[src/rtl/ram_bist_ctrl.sv]
// ram_bist_ctrl: RAM BIST sequencer. It writes the pattern, reads it back ascending, writes the
// inverse, then reads it back descending. Define RAM_BIST_ERRCNT_EN to add the err_count output.
module ram_bist_ctrl #(
  parameter int unsigned           DEPTH      = 16,
  parameter int unsigned           ADDR_WIDTH = 4,
  parameter int unsigned           DATA_WIDTH = 8,
  parameter logic [DATA_WIDTH-1:0] PATTERN    = 8'h55
) (
  input  logic                  clk,
  input  logic                  rst,
  input  logic                  start,
  output logic                  busy,
  output logic                  done,
  output logic                  pass,
  output logic                  fail,
  output logic [ADDR_WIDTH-1:0] fail_addr,
  output logic [DATA_WIDTH-1:0] fail_data,
  output logic                  wr_en,
  output logic [ADDR_WIDTH-1:0] wr_addr,
  output logic [DATA_WIDTH-1:0] wr_data,
  output logic                  rd_en,
  output logic [ADDR_WIDTH-1:0] rd_addr,
  input  logic [DATA_WIDTH-1:0] rd_data
`ifdef RAM_BIST_ERRCNT_EN
  ,
  output logic [ADDR_WIDTH+1:0] err_count
`endif
);

  typedef enum logic [2:0] {IDLE, WR_PAT, RD_PAT, WR_INV, RD_INV, FINISH} state_t;

  localparam logic [ADDR_WIDTH-1:0] LAST = ADDR_WIDTH'(DEPTH - 1);

  state_t                  state;
  logic                    drain;
  logic                    rd_en_d;
  logic [ADDR_WIDTH-1:0]   rd_addr_d;
  logic [DATA_WIDTH-1:0]   exp_d;
  logic                    mismatch;

  // rd_data belongs to the read issued one cycle earlier, so compare against delayed copies.
  always_ff @(posedge clk or negedge rst) begin
    if (!rst) begin
      rd_en_d   <= 1'b0;
      rd_addr_d <= '0;
      exp_d     <= '0;
    end else begin
      rd_en_d   <= rd_en;
      rd_addr_d <= rd_addr;
      exp_d     <= (state == RD_INV) ? ~PATTERN : PATTERN;
    end
  end

  always_comb begin
    mismatch = 1'b0;
    if (rd_en_d && (rd_data != exp_d)) mismatch = 1'b1;
  end

  always_ff @(posedge clk or negedge rst) begin
    if (!rst) begin
      state     <= IDLE;
      drain     <= 1'b0;
      busy      <= 1'b0;
      done      <= 1'b0;
      pass      <= 1'b0;
      fail      <= 1'b0;
      fail_addr <= '0;
      fail_data <= '0;
      wr_en     <= 1'b0;
      wr_addr   <= '0;
      wr_data   <= '0;
      rd_en     <= 1'b0;
      rd_addr   <= '0;
`ifdef RAM_BIST_ERRCNT_EN
      err_count <= '0;
`endif
    end else begin
      done <= 1'b0;
      if (mismatch) begin
        fail <= 1'b1;
        if (!fail) begin
          fail_addr <= rd_addr_d;
          fail_data <= rd_data;
        end
`ifdef RAM_BIST_ERRCNT_EN
        if (err_count != '1) err_count <= err_count + 1'b1;
`endif
      end

      unique case (state)
        IDLE: begin
          if (start) begin
            pass      <= 1'b0;
            fail      <= 1'b0;
            fail_addr <= '0;
            fail_data <= '0;
`ifdef RAM_BIST_ERRCNT_EN
            err_count <= '0;
`endif
            state     <= WR_PAT;
            busy      <= 1'b1;
            wr_en     <= 1'b1;
            wr_addr   <= '0;
            wr_data   <= PATTERN;
          end
        end
        WR_PAT: begin
          if (wr_addr == LAST) begin
            state   <= RD_PAT;
            wr_en   <= 1'b0;
            wr_addr <= '0;
            rd_en   <= 1'b1;
            rd_addr <= '0;
          end else begin
            wr_addr <= wr_addr + 1'b1;
          end
        end
        RD_PAT: begin
          if (drain) begin
            drain   <= 1'b0;
            state   <= WR_INV;
            wr_en   <= 1'b1;
            wr_addr <= '0;
            wr_data <= ~PATTERN;
          end else if (rd_addr == LAST) begin
            drain   <= 1'b1;
            rd_en   <= 1'b0;
            rd_addr <= '0;
          end else begin
            rd_addr <= rd_addr + 1'b1;
          end
        end
        WR_INV: begin
          if (wr_addr == LAST) begin
            state   <= RD_INV;
            wr_en   <= 1'b0;
            wr_addr <= '0;
            rd_en   <= 1'b1;
            rd_addr <= LAST;
          end else begin
            wr_addr <= wr_addr + 1'b1;
          end
        end
        RD_INV: begin
          if (drain) begin
            drain <= 1'b0;
            state <= FINISH;
            busy  <= 1'b0;
            done  <= 1'b1;
            pass  <= !(fail || mismatch);
          end else if (rd_addr == '0) begin
            drain <= 1'b1;
            rd_en <= 1'b0;
          end else begin
            rd_addr <= rd_addr - 1'b1;
          end
        end
        FINISH: begin
          state <= IDLE;
        end
        default: begin
          state <= IDLE;
        end
      endcase

`ifndef RAM_BIST_ERRCNT_EN
      // A mismatch overrides whatever phase step was scheduled above and ends the test.
      if (mismatch && busy) begin
        state <= FINISH;
        drain <= 1'b0;
        busy  <= 1'b0;
        done  <= 1'b1;
        pass  <= 1'b0;
        wr_en <= 1'b0;
        rd_en <= 1'b0;
      end
`endif
    end
  end

endmodule

[config.mk]
export PLATFORM = asap7
export DESIGN_NAME = ram_bist_ctrl
export DESIGN_NICKNAME = d
export VERILOG_FILES = /design/src/rtl/ram_bist_ctrl.sv
export SDC_FILE = /design/constraint.sdc
export NUM_CORES = 1
export LEC_CHECK = 0
export BUFFER_PORTS_ARGS = -buffer_cell BUFx2_ASAP7_75t_R
export CAP_MARGIN = 5
export CORE_ASPECT_RATIO = 0.7
export CORE_UTILIZATION = 47
export CORNER = BC
export CTS_BUF_LIST = BUFx16f_ASAP7_75t_R
export CTS_CLUSTER_DIAMETER = 10
export CTS_CLUSTER_SIZE = 24
export DETAILED_ROUTE_END_ITERATION = 8
export PLACE_DENSITY = 0.7
export SLEW_MARGIN = 20
export SYNTH_ARGS = -nofsm -noshare
export SYNTH_HDL_FRONTEND = slang
export SYNTH_SLANG_ARGS = --single-unit
[constraint.sdc]
# times in ps, capacitances in fF
create_clock -name clk -period 540 [get_ports clk]
set_clock_uncertainty 10 [all_clocks]
set_input_delay 81 -clock clk [delete_from_list [all_inputs] [get_ports clk]]
set_output_delay 81 -clock clk [all_outputs]
set_load 0.5 [all_outputs]
* Word level (Yosys, flattened, before mapping)
Index checks and enable logic that the tools add are counted.
Widths: inputs -> output; s select.
** Word-level totals
- Flip-flop bits (word level) :: 51
- Bits of input ports :: 11
- Output and inout port bits :: 34
- Logic and storage cells :: 126
** Cells by class
- Add/subtract/negate cells :: 3
- Equality and inequality tests :: 24
- Multiplexer cells :: 62
- Reductions and logical operators :: 21
** Operators with widths (number)
- $mux 8 :: 7
- $mux 4 :: 13
- $mux 1 :: 27
- $mux 3 :: 6
- $ne 3x3->1 const B :: 6
- $pmux 4 s4 :: 1
- $pmux 8 s2 :: 1
- $pmux 3 s5 :: 1
- $ne 2x2->1 const B :: 7
- $pmux 4 s3 :: 1
- $reduce_and 6->1 :: 2
- $reduce_bool 4->1 :: 3
- $reduce_and 3->1 :: 3
- $reduce_bool 3->1 :: 3
- $add 4x1->4 const B :: 2
- $eq 4x4->1 const B :: 2
- $ne 8x8->1 :: 1
- $eq 3x2->1 const B :: 2
- $ne 3x1->1 const B :: 2
- $ne 3x2->1 const B :: 2
- $pmux 1 s2 :: 3
- $pmux 1 s3 :: 2
- $reduce_and 5->1 :: 1
- $logic_not 4->1 :: 1
- other kinds (10) :: 11

* Logic depth before layout (Yosys ltp)
Gate-level depths: netlist (run 1).
- Depth after elaboration :: 8
- Depth in mapped cells :: 7

* Worst setup path after synthesis (run 1)
OpenSTA, ideal clock, no wires.
- Path kind :: input to register
- Start :: input port rd_data[6]
- End :: register fail_addr[0]
- Setup time :: 14.8 ps
- Data arrival time :: 209.9 ps
- Required time :: 515.2 ps
- Slack :: 305.3 ps
- Stages :: 6
- Cells stage by stage :: OR5x1 -> AO22x1 -> BUFx2 -> NAND2x1 -> BUFx2 -> OA211x2
** Between the ends
- Cells in the longest elaborated chain, start to end :: 6
** Ends and longest elaborated chain
- from (decl) :: RTL line 23 : input logic [DATA_WIDTH-1:0] rd_data
- $ne 8x8->1 * :: RTL line 56 : if (rd_en_d && (rd_data != exp_d)) mismatch = 1'b1;
- $logic_and 1x1->1 * :: RTL line 56
- $mux 1 * :: RTL line 56
- $mux 4 * :: RTL line 79 : if (mismatch) begin
- $mux 4 :: RTL line 92 : if (start) begin
- $mux 4 * :: RTL line 90 : unique case (state)
- to (signal assigned) :: RTL line 82 : fail_addr <= rd_addr_d;
- to (decl) :: RTL line 16 : output logic [ADDR_WIDTH-1:0] fail_addr,
Every way passes the cells marked *; elsewhere a longest branch is shown, timed or not.
A chain may end at the register's enable or synchronous reset.

* Final worst setup path (run 1)
- Start :: register state[2]
- End :: register rd_addr[3]
** Between the ends
- Cells in the longest elaborated chain, start to end :: 3
- Elaborated cells between the ends (all ways) :: 12
- Those cells by class :: 9 x eq/ne; 1 x mux; 2 x reduce/logical
** Ends and longest elaborated chain
- from (decl) :: RTL line 34 : state_t state;
- from (signal assigned) :: RTL line 61 : state <= IDLE;
- from (signal assigned) :: RTL line 100 : state <= WR_PAT;
- from (signal assigned) :: RTL line 109 : state <= RD_PAT;
- $eq 3x1->1, or another cell as far along :: RTL line 90
- $ne 2x2->1 (no line) / $reduce_bool 4->1 (equally long branches)
- $reduce_and 6->1 (no line)
- to (signal assigned) :: RTL line 130 : rd_addr <= rd_addr + 1'b1;
- to (signal assigned) :: RTL line 155 : rd_addr <= rd_addr - 1'b1;
- to (decl) :: RTL line 22 : output logic [ADDR_WIDTH-1:0] rd_addr,
Parallel ways exist; a longest one is shown, timed or not.

==> reports/metrics.cfg, run 1 <==
[clock_tree]
cts_setup_buffers=0
cts_hold_buf=0
numCtsBuffers=5
tritoncts=built
clkLatencyLatePin_ps=32
clockBufferDepth=2
clkSinkCount=39
root_buffer=BUFx16f
clk_pin_slew_ps=8
htreeDepth=2
cts_resized=0

[timing]
tns_ps=0
slew_violations=0
tightest_slew_ps=146
fin_ws_ps=257
rsz0062_at_grt=false
period_minus_slack_ps=283
fin_crit_sh=0.524
fmax_ghz=3.54
maxSlewHeadroom=0.543
finalSetupViolations=0
hold_violations=0

[global_routing]
grt_pass1_vias=2006
grt_pass1_wl_um=956
grt_max_degree=40
overflow=0
grt_util_all_layers=0.0719

[placed_design]
port_buffers=44
dp_cells=349
routabilityCongestion=0.550
pre_cts_ws_ps=252
dp_hpwl_um=432
place_area_um2=36.8

[route]
detail_route.first_pass.iterations=4
drc=0
drt_iter0_drc=82
detail_route.wirelength_um=585
vias=2269
vias_per_cell=6.36
wl_m3_um=247
wl_per_cell_um=1.64
m2_length_um=233
dr_wl_m4_um=74
ant_nets=0

[synth]
yosysWarnings=1
ys_seq_area_frac=0.457
ys_ff_latch=39
ys.flop_type=DFFASRHQNx1
synth_area_leader_cell=DFFASRHQNx1
ys_types=38
async_reset_ff_frac=1.00
synth_cells=236
syn_avg_cell_area_um2=0.137
synth_top_area_frac=0.457
synthTopCellsByCount=INVx1, DFFASRHQNx1, AO21x1
syn-cell-area_um2=32.3
post_synth_main_area_contributors=DFFASRHQNx1, INVx1, AO21x1, OA211x2, NAND2x1
synth_most_common_cell=INVx1

[setup_path]
crit_start=state[2]
critPathLaunchType=flip-flop
critPathMaxStageDelay_ps=97
worstPathRequired_ps=547
worstSetupPathType=reg -> reg
worstSetupEndpointType=flip-flop
crit_path_top_delay_cell=DFFASRHQNx1
crit_fanout=24
arrival_ps=290
path_cells=NAND2x1, OAI22x1, AOI221x1, OA211x2, AOI21x1
reg2reg_from=state[2]

[layout]
multi_input_area_um2=13.6
fillerInstances=387
seq_area_um2=14.8
antennaDiodeCount=0
drive_gt1_frac=0.306
final_area_um2=38.5
syn2layout_area_growth_pct=19.2
nNetsFinal=317
stdcell_count=357

[power_and_ir_drop]
cellLeakagePower_nw=21.3
power.density_nw_per_um2=5620
p_total_uw=217
vdd_drop_max_uv=2460

[floorplan]
placementRows=25
start_util=0.485
coreArea_um2=66.7
die_h_um=8.94
die_area_um2=107
die_x_um=11.9
ioPinCount=45

[flow_run]
max-cap-violations=0

[worst_hold_path]
hp-start=rd_en
hp-class=reg -> reg

[outcome]
status=finished, final reports clean

==> registers in the layout, summed over array words and instances, names as in the netlist <==
| register | count |
|---|---|
| rd_addr | 4 |
| fail_data | 8 |
| fail_addr | 4 |
| fail | 1 |
| rd_en | 1 |
| rd_en_d | 1 |
| busy | 1 |
| rd_addr_d | 4 |
| wr_data | 2 |
| wr_addr | 4 |
| done | 1 |
| wr_en | 1 |
| pass | 1 |
| state | 3 |
| drain | 1 |
| exp_d | 2 |
==> through the flow <==
| step | utilization | hold WS (ps) |
|---|---|---|
| 6_report | 0.578 | 27.0 |
| 5_1_grt | 0.578 | 28.7 |
| 4_1_cts | 0.578 | 27.0 |
| 3_5_place_dp | 0.552 | 26.8 |
| 3_3_place_gp | 0.552 | 27.0 |
| 2_1_floorplan | - | 25.3 |
==> path summary, 6_finish.rpt <==
kind                                      to  slack, ps  cells past startpoint
worst max-delay path              rd_addr[3]        257                      5
worst min-delay path                 rd_en_d         27                      1
worst max register to register    rd_addr[3]        257                      5
worst min register to register       rd_en_d         27                      1
max in group asynchronous              rd_en        429                      1
min in group asynchronous       rd_addr_d[1]         58                      1
==> final cells by class <==
cell class,instances,share of cell area
Timing Repair Buffer,44,0.0832
Multi-Input combinational cell,131,0.353
Tie cell,39,0.0443
Clock buffer,5,0.0416
Sequential cell,39,0.384
Tap cell,50,0.0378
Clock inverter,3,0.00378
Inverter,46,0.0530
==> worst max-delay path, delay by kind of cell (launching register included) <==
| kind | cells | cell delay, ps |
|---|---|---|
| AO/OA/AOI/OAI | 4 | 126 |
| flip-flops | 1 | 97 |
| AND/OR/NAND/NOR | 1 | 28 |
==> cells in the final DEF (no fill, tap or decap), types with 2 or more instances in the layout <==
cell and count:
NAND2x1 14, OAI22x1 3, OA21x2 9, XNOR2x2 2, OAI21x1 3, NOR2x1 6, OR3x1 10, INVx2 3
BUFx2 44, AO22x1 3, AND2x2 7, BUFx16f 5, OR4x2 2, TIEHIx1 39, INVx1 46, AND3x1 9
AND4x1 4, OR5x1 2, OA211x2 14, AO21x1 21, AO32x1 3, DFFASRHQNx1 39, OR2x2 2, AOI21x1 6
==> power breakdown <==
| group | switching, mW | internal [mW] |
|---|---|---|
| clock | 0.0445 | 0.0855 |
| combinational | 0.00793 | 0.00511 |
| sequential | 0.000386 | 0.0733 |
==> routing by layer <==
metal  up-vias  global-route usage  part of all wire
M3         151               0.116              0.42
M5           0              0.0313             0.050
M7           -                   0                 0
M2        1199               0.185              0.40
M4          33              0.0254              0.13
M1         886                   -                 -
M6           0                   0                 0
==> cells by family after synthesis <==
kind of cell              count (synthesis)  synth area share
and+or+nand+nor                          63             0.183
AOI/OAI and AO/OA                        66             0.227
DFF                                      39             0.457
buffers and inverters                    65             0.121
other                                     1           0.00135
xor gates and xnor gates                  2           0.00992
Note: power is estimated with default switching activity, not from simulation.
==> run 2: changes to the inputs <==
--- a/config.mk
+++ b/config.mk
@@ -14,7 +14,7 @@
 export CTS_CLUSTER_DIAMETER = 10
 export CTS_CLUSTER_SIZE = 24
 export DETAILED_ROUTE_END_ITERATION = 8
-export PLACE_DENSITY = 0.7
+export PLACE_DENSITY = 0.73
 export SLEW_MARGIN = 20
 export SYNTH_ARGS = -nofsm -noshare
 export SYNTH_HDL_FRONTEND = slang
==> constraint.sdc (replaced) <==
# times in ps, capacitances in fF
create_clock -name clk -period 240 [get_ports clk]
set_clock_uncertainty 10 [all_clocks]
set_input_delay 36 -clock clk [delete_from_list [all_inputs] [get_ports clk]]
set_output_delay 36 -clock clk [all_outputs]
set_load 0.5 [all_outputs]
==> run 2 against run 1 <==
Against the previous run: critical endpoint is now rd_addr[1]; non-clock buffer count grew 11; count of clock-buffer cells in the layout is the same; design area grew 2.7%; wire length grew 9.1%; core utilization grew 1.6 points; register-to-register slack lost 230 ps; power grew 130%.
==> reports/metrics.cfg, run 2 (synthesis gave the netlist of run 1 again) <==
[timing]
hold_violations=0
rsz0062_at_grt=false
slew_violations=0
maxSlewHeadroom=0.581
tns_ps=0
fin_crit_sh=0.906
fmax_ghz=4.60
tightest_slew_ps=134
finalSetupViolations=0
hold_slack_ps=15.1
period_minus_slack_ps=217
fin_ws_ps=22.6

[power_and_ir_drop]
power.density_nw_per_um2=12600
p_total_uw=500
vdd_drop_max_uv=5700
cellLeakagePower_nw=22.9

[global_routing]
grt_util_all_layers=0.0757
grt_max_degree=40
grt_pass1_wl_um=1010
grt_pass1_vias=2189
overflow=0

[setup_path]
worstSetupEndpointType=flip-flop
arrival_ps=225
crit_fanout=8
r2r_cells=6
crit_buf_inv=1
path_cells=NAND2x2, OAI22x1, AOI221x1, BUFx3, AND4x1, OR4x1
crit_path_top_delay_cell=DFFASRHQNx1
rr_endpoint=rd_addr[1]
worstSetupPathType=reg -> reg
rrSetupSlack_ps=23
cp_num_cells=6
critPathLaunchType=flip-flop
cpLargestDelayFamily=simple AND/OR/NAND/NOR gates
worstPathRequired_ps=248
reg2reg_from=state[0]
critPathMaxStageDelay_ps=63

[layout]
multi_input_area_um2=13.6
final_cell_mix=INVx1, BUFx2, DFFASRHQNx1, TIEHIx1, AO21x1
nNetsFinal=328
antennaDiodeCount=0
final_util=0.594
seq_area_um2=14.8
drive_gt1_frac=0.336
largest_reg_flops=8
top_register=fail_data
fillerInstances=364
syn2layout_area_growth_pct=22.5

[clock_tree]
root_buffer=BUFx16f
tritoncts=built
clkSinkCount=39
clkLatencyLatePin_ps=32
cts_resized=0
numCtsBuffers=5
clockBufferDepth=2
cts_hold_buf=0
clk_pin_slew_ps=9
htreeDepth=2
cts_setup_buffers=0

[outcome]
status=finished, final reports clean

[route]
m2_length_um=242
vias=2414
wl_m3_um=285
drc=0
drt_iter0_drc=103
detail_route.first_pass.iterations=4
detail_route.wirelength_um=638
vias_per_cell=6.56
wl_per_cell_um=1.73
ant_nets=0
dr_wl_m4_um=80

[worst_hold_path]
hp-class=in -> reg
hp-start=rd_data[4]
holdPathEnd=fail_data[4]
hold_depth=3

[floorplan]
placementRows=25
die_h_um=8.94
coreArea_um2=66.7
ioPinCount=45
start_util=0.485
die_area_um2=107
die_x_um=11.9

[placed_design]
pre_cts_ws_ps=26.8
routabilityCongestion=0.532
port_buffers=44
dp_hpwl_um=480

[flow_run]
max-cap-violations=0

[run 2: per-stage QoR]
step,instances,cell area (um^2)
CTS,368,39.6
finish,368,39.6
detailed placement,360,37.8
floorplan,274,34.0
global placement,360,37.8
global route,368,39.6
[run 2: area by class of cell]
type,instances,share of cell area
flip-flops and latches,39,0.373
repair buffers,55,0.105
tie cells,39,0.0431
well taps,50,0.0368
clock buffers,5,0.0405
clock inverters,3,0.00589
inverters,46,0.0515
multi-input cells,131,0.344
[run 2: routing by layer]
metal	up-vias	share of wire	global-route usage
M6	0	0	0
M1	908	-	-
M4	34	0.13	0.0315
M5	0	0.045	0.0276
M7	-	0	0
M3	165	0.45	0.130
M2	1307	0.38	0.186
[run 2: where the power goes]
part           internal (mW)  switching, mW  leakage, nW
registers              0.165       0.000856         4.29
clock network          0.196          0.108         1.79
logic                 0.0116         0.0181         16.8
[run 2: worst reg2reg max path, stage by stage, from the launching register on]
cell         delay [ps]
DFFASRHQNx1          63
NAND2x2              33
OAI22x1              19
AOI221x1             21
BUFx3                22
AND4x1               23
OR4x1                12
[run 2: worst max-delay path by stage]
stage	startpoint	to	slack [ps]
2_1_floorplan	state[1]	rd_addr[3]	32
3_3_place_gp	state[0]	rd_addr[1]	28
3_5_place_dp	rd_data[7]	fail_addr[1]	27
4_1_cts	state[0]	rd_addr[1]	26
5_1_grt	state[0]	rd_addr[1]	18
6_report	state[0]	rd_addr[1]	23
==> run 3: changes to the inputs <==
--- a/config.mk
+++ b/config.mk
@@ -8,13 +8,14 @@
 export BUFFER_PORTS_ARGS = -buffer_cell BUFx2_ASAP7_75t_R
 export CAP_MARGIN = 5
 export CORE_ASPECT_RATIO = 0.7
+export CORE_MARGIN = 3
 export CORE_UTILIZATION = 47
 export CORNER = BC
 export CTS_BUF_LIST = BUFx16f_ASAP7_75t_R
 export CTS_CLUSTER_DIAMETER = 10
 export CTS_CLUSTER_SIZE = 24
 export DETAILED_ROUTE_END_ITERATION = 8
-export PLACE_DENSITY = 0.73
+export PLACE_DENSITY = 0.7
 export SLEW_MARGIN = 20
 export SYNTH_ARGS = -nofsm -noshare
 export SYNTH_HDL_FRONTEND = slang
==> constraint.sdc (replaced) <==
# times in ps, capacitances in fF
create_clock -name clk -period 245 [get_ports clk]
set_clock_uncertainty 10 [all_clocks]
set_input_delay 36.75 -clock clk [delete_from_list [all_inputs] [get_ports clk]]
set_output_delay 36.75 -clock clk [all_outputs]
set_load 0.5 [all_outputs]
==> run 3 against run 2 <==
Against the previous run: hold slack gained 0.36 ps; critical path depth is the same; design area shrank 1.2%; non-clock buffer count shrank 4; flip-flop and latch count is the same; sequential power shrank 2%; wire length grew 14%; first-iteration DRC count shrank 29%; register-to-register slack gained 6 ps; power shrank 4.3%; via count grew 0.75%.
==> reports/metrics.cfg, run 3 (synthesis gave the netlist of run 1 again) <==
[outcome]
status=finished, final reports clean

[setup_path]
worstSetupPathType=reg -> reg
cpLargestDelayFamily=simple AND/OR/NAND/NOR gates
critPathMaxStageDelay_ps=62
worstPathRequired_ps=253
critPathLaunchType=flip-flop
worstSetupEndpointType=flip-flop
crit_path_top_delay_cell=DFFASRHQNx1
cp_num_cells=6
crit_fanout=8
reg2reg_from=state[0]
path_cells=NAND2x2, OAI22x1, AOI221x1, BUFx3, AND4x1, OR4x1
rrSetupSlack_ps=29
rr_endpoint=rd_addr[1]
crit_start=state[0]
r2r_cells=6
crit_buf_inv=1
endpoint=rd_addr[1]
arrival_ps=224

[power_and_ir_drop]
vdd_drop_max_uv=4110
cellLeakagePower_nw=22.4
power.density_nw_per_um2=12200
p_total_uw=478

[clock_tree]
clkSinkCount=39
htreeDepth=2
cts_hold_buf=0
tritoncts=built
numCtsBuffers=5
clk_pin_slew_ps=8
clockBufferDepth=2
root_buffer=BUFx16f
cts_resized=0
clkLatencyLatePin_ps=32
cts_setup_buffers=0

[floorplan]
ioPinCount=45
start_util=0.505
die_area_um2=206
coreArea_um2=64.0
placementRows=24
die_x_um=15.9
die_h_um=12.9

[timing]
tns_ps=0
fin_crit_sh=0.882
fmax_ghz=4.63
finalSetupViolations=0
slew_violations=0
period_minus_slack_ps=216
hold_slack_ps=15.5
maxSlewHeadroom=0.592
rsz0062_at_grt=false
hold_violations=0
tightest_slew_ps=131

[global_routing]
grt_max_degree=40
grt_pass1_wl_um=1140
grt_pass1_vias=2192
grt_util_all_layers=0.0431
overflow=0

[route]
wl_per_cell_um=2.01
vias_per_cell=6.74
drt_iter0_drc=73
detail_route.first_pass.iterations=4
drc=0
vias=2432
ant_nets=0
detail_route.wirelength_um=726

[layout]
largest_reg_flops=8
final_util=0.611
final_cell_mix=INVx1, BUFx2, DFFASRHQNx1, TIEHIx1, AO21x1
drive_gt1_frac=0.323
antennaDiodeCount=0
syn2layout_area_growth_pct=21.0
top_register=fail_data
layout_commonest_cell=INVx1
nNetsFinal=324

[flow_run]
max-cap-violations=0

[placed_design]
routabilityCongestion=0.571
dp_hpwl_um=566
port_buffers=44

[worst_hold_path]
hp-class=in -> async

==> run 3: per-layer routing <==
metal  wire length (um)  part of all wire  vias to the layer above  GRT usage
M6                    0                 0                        0          0
M3                  284              0.39                      184     0.0648
M1                    -                 -                      899          -
M4                   91              0.13                       44     0.0188
M7                    0                 0                        -          0
M2                  294              0.40                     1305      0.108
M5                   56             0.077                        0     0.0218
==> run 3: metrics by stage <==
step	cells	worst slack (ps)	cell area, um^2
2_1_floorplan	274	36.8	34.0
3_3_place_gp	354	32.8	37.4
3_5_place_dp	354	34.9	37.4
4_1_cts	361	31.5	39.1
5_1_grt	361	24.1	39.1
6_report	361	28.9	39.1
==> run 3: power by group <==
group | leakage (nW) | internal, mW | switching, mW
Combinational | 16.4 | 0.0113 | 0.0178
Sequential | 4.29 | 0.161 | 0.000878
Clock | 1.70 | 0.188 | 0.0981
==> run 3: worst min path at each step <==
stage,slack [ps],endpoint
after floorplan,10,busy
after global placement,27,rd_en_d
after detailed placement,27,rd_en_d
after CTS,16,fail_data[2]
after global routing,16,fail_data[2]
final,16,wr_data[6]
==> run 3: cell type report <==
class / instances / area (um^2)
tie cells: 39 / 1.71
well taps: 48 / 1.40
flip-flops and latches: 39 / 14.8
clock buffers: 5 / 1.60
fillers: 344 / 24.9
repair buffers: 51 / 3.88
inverters: 46 / 2.04
multi-input cells: 131 / 13.6
clock inverters: 2 / 0.117
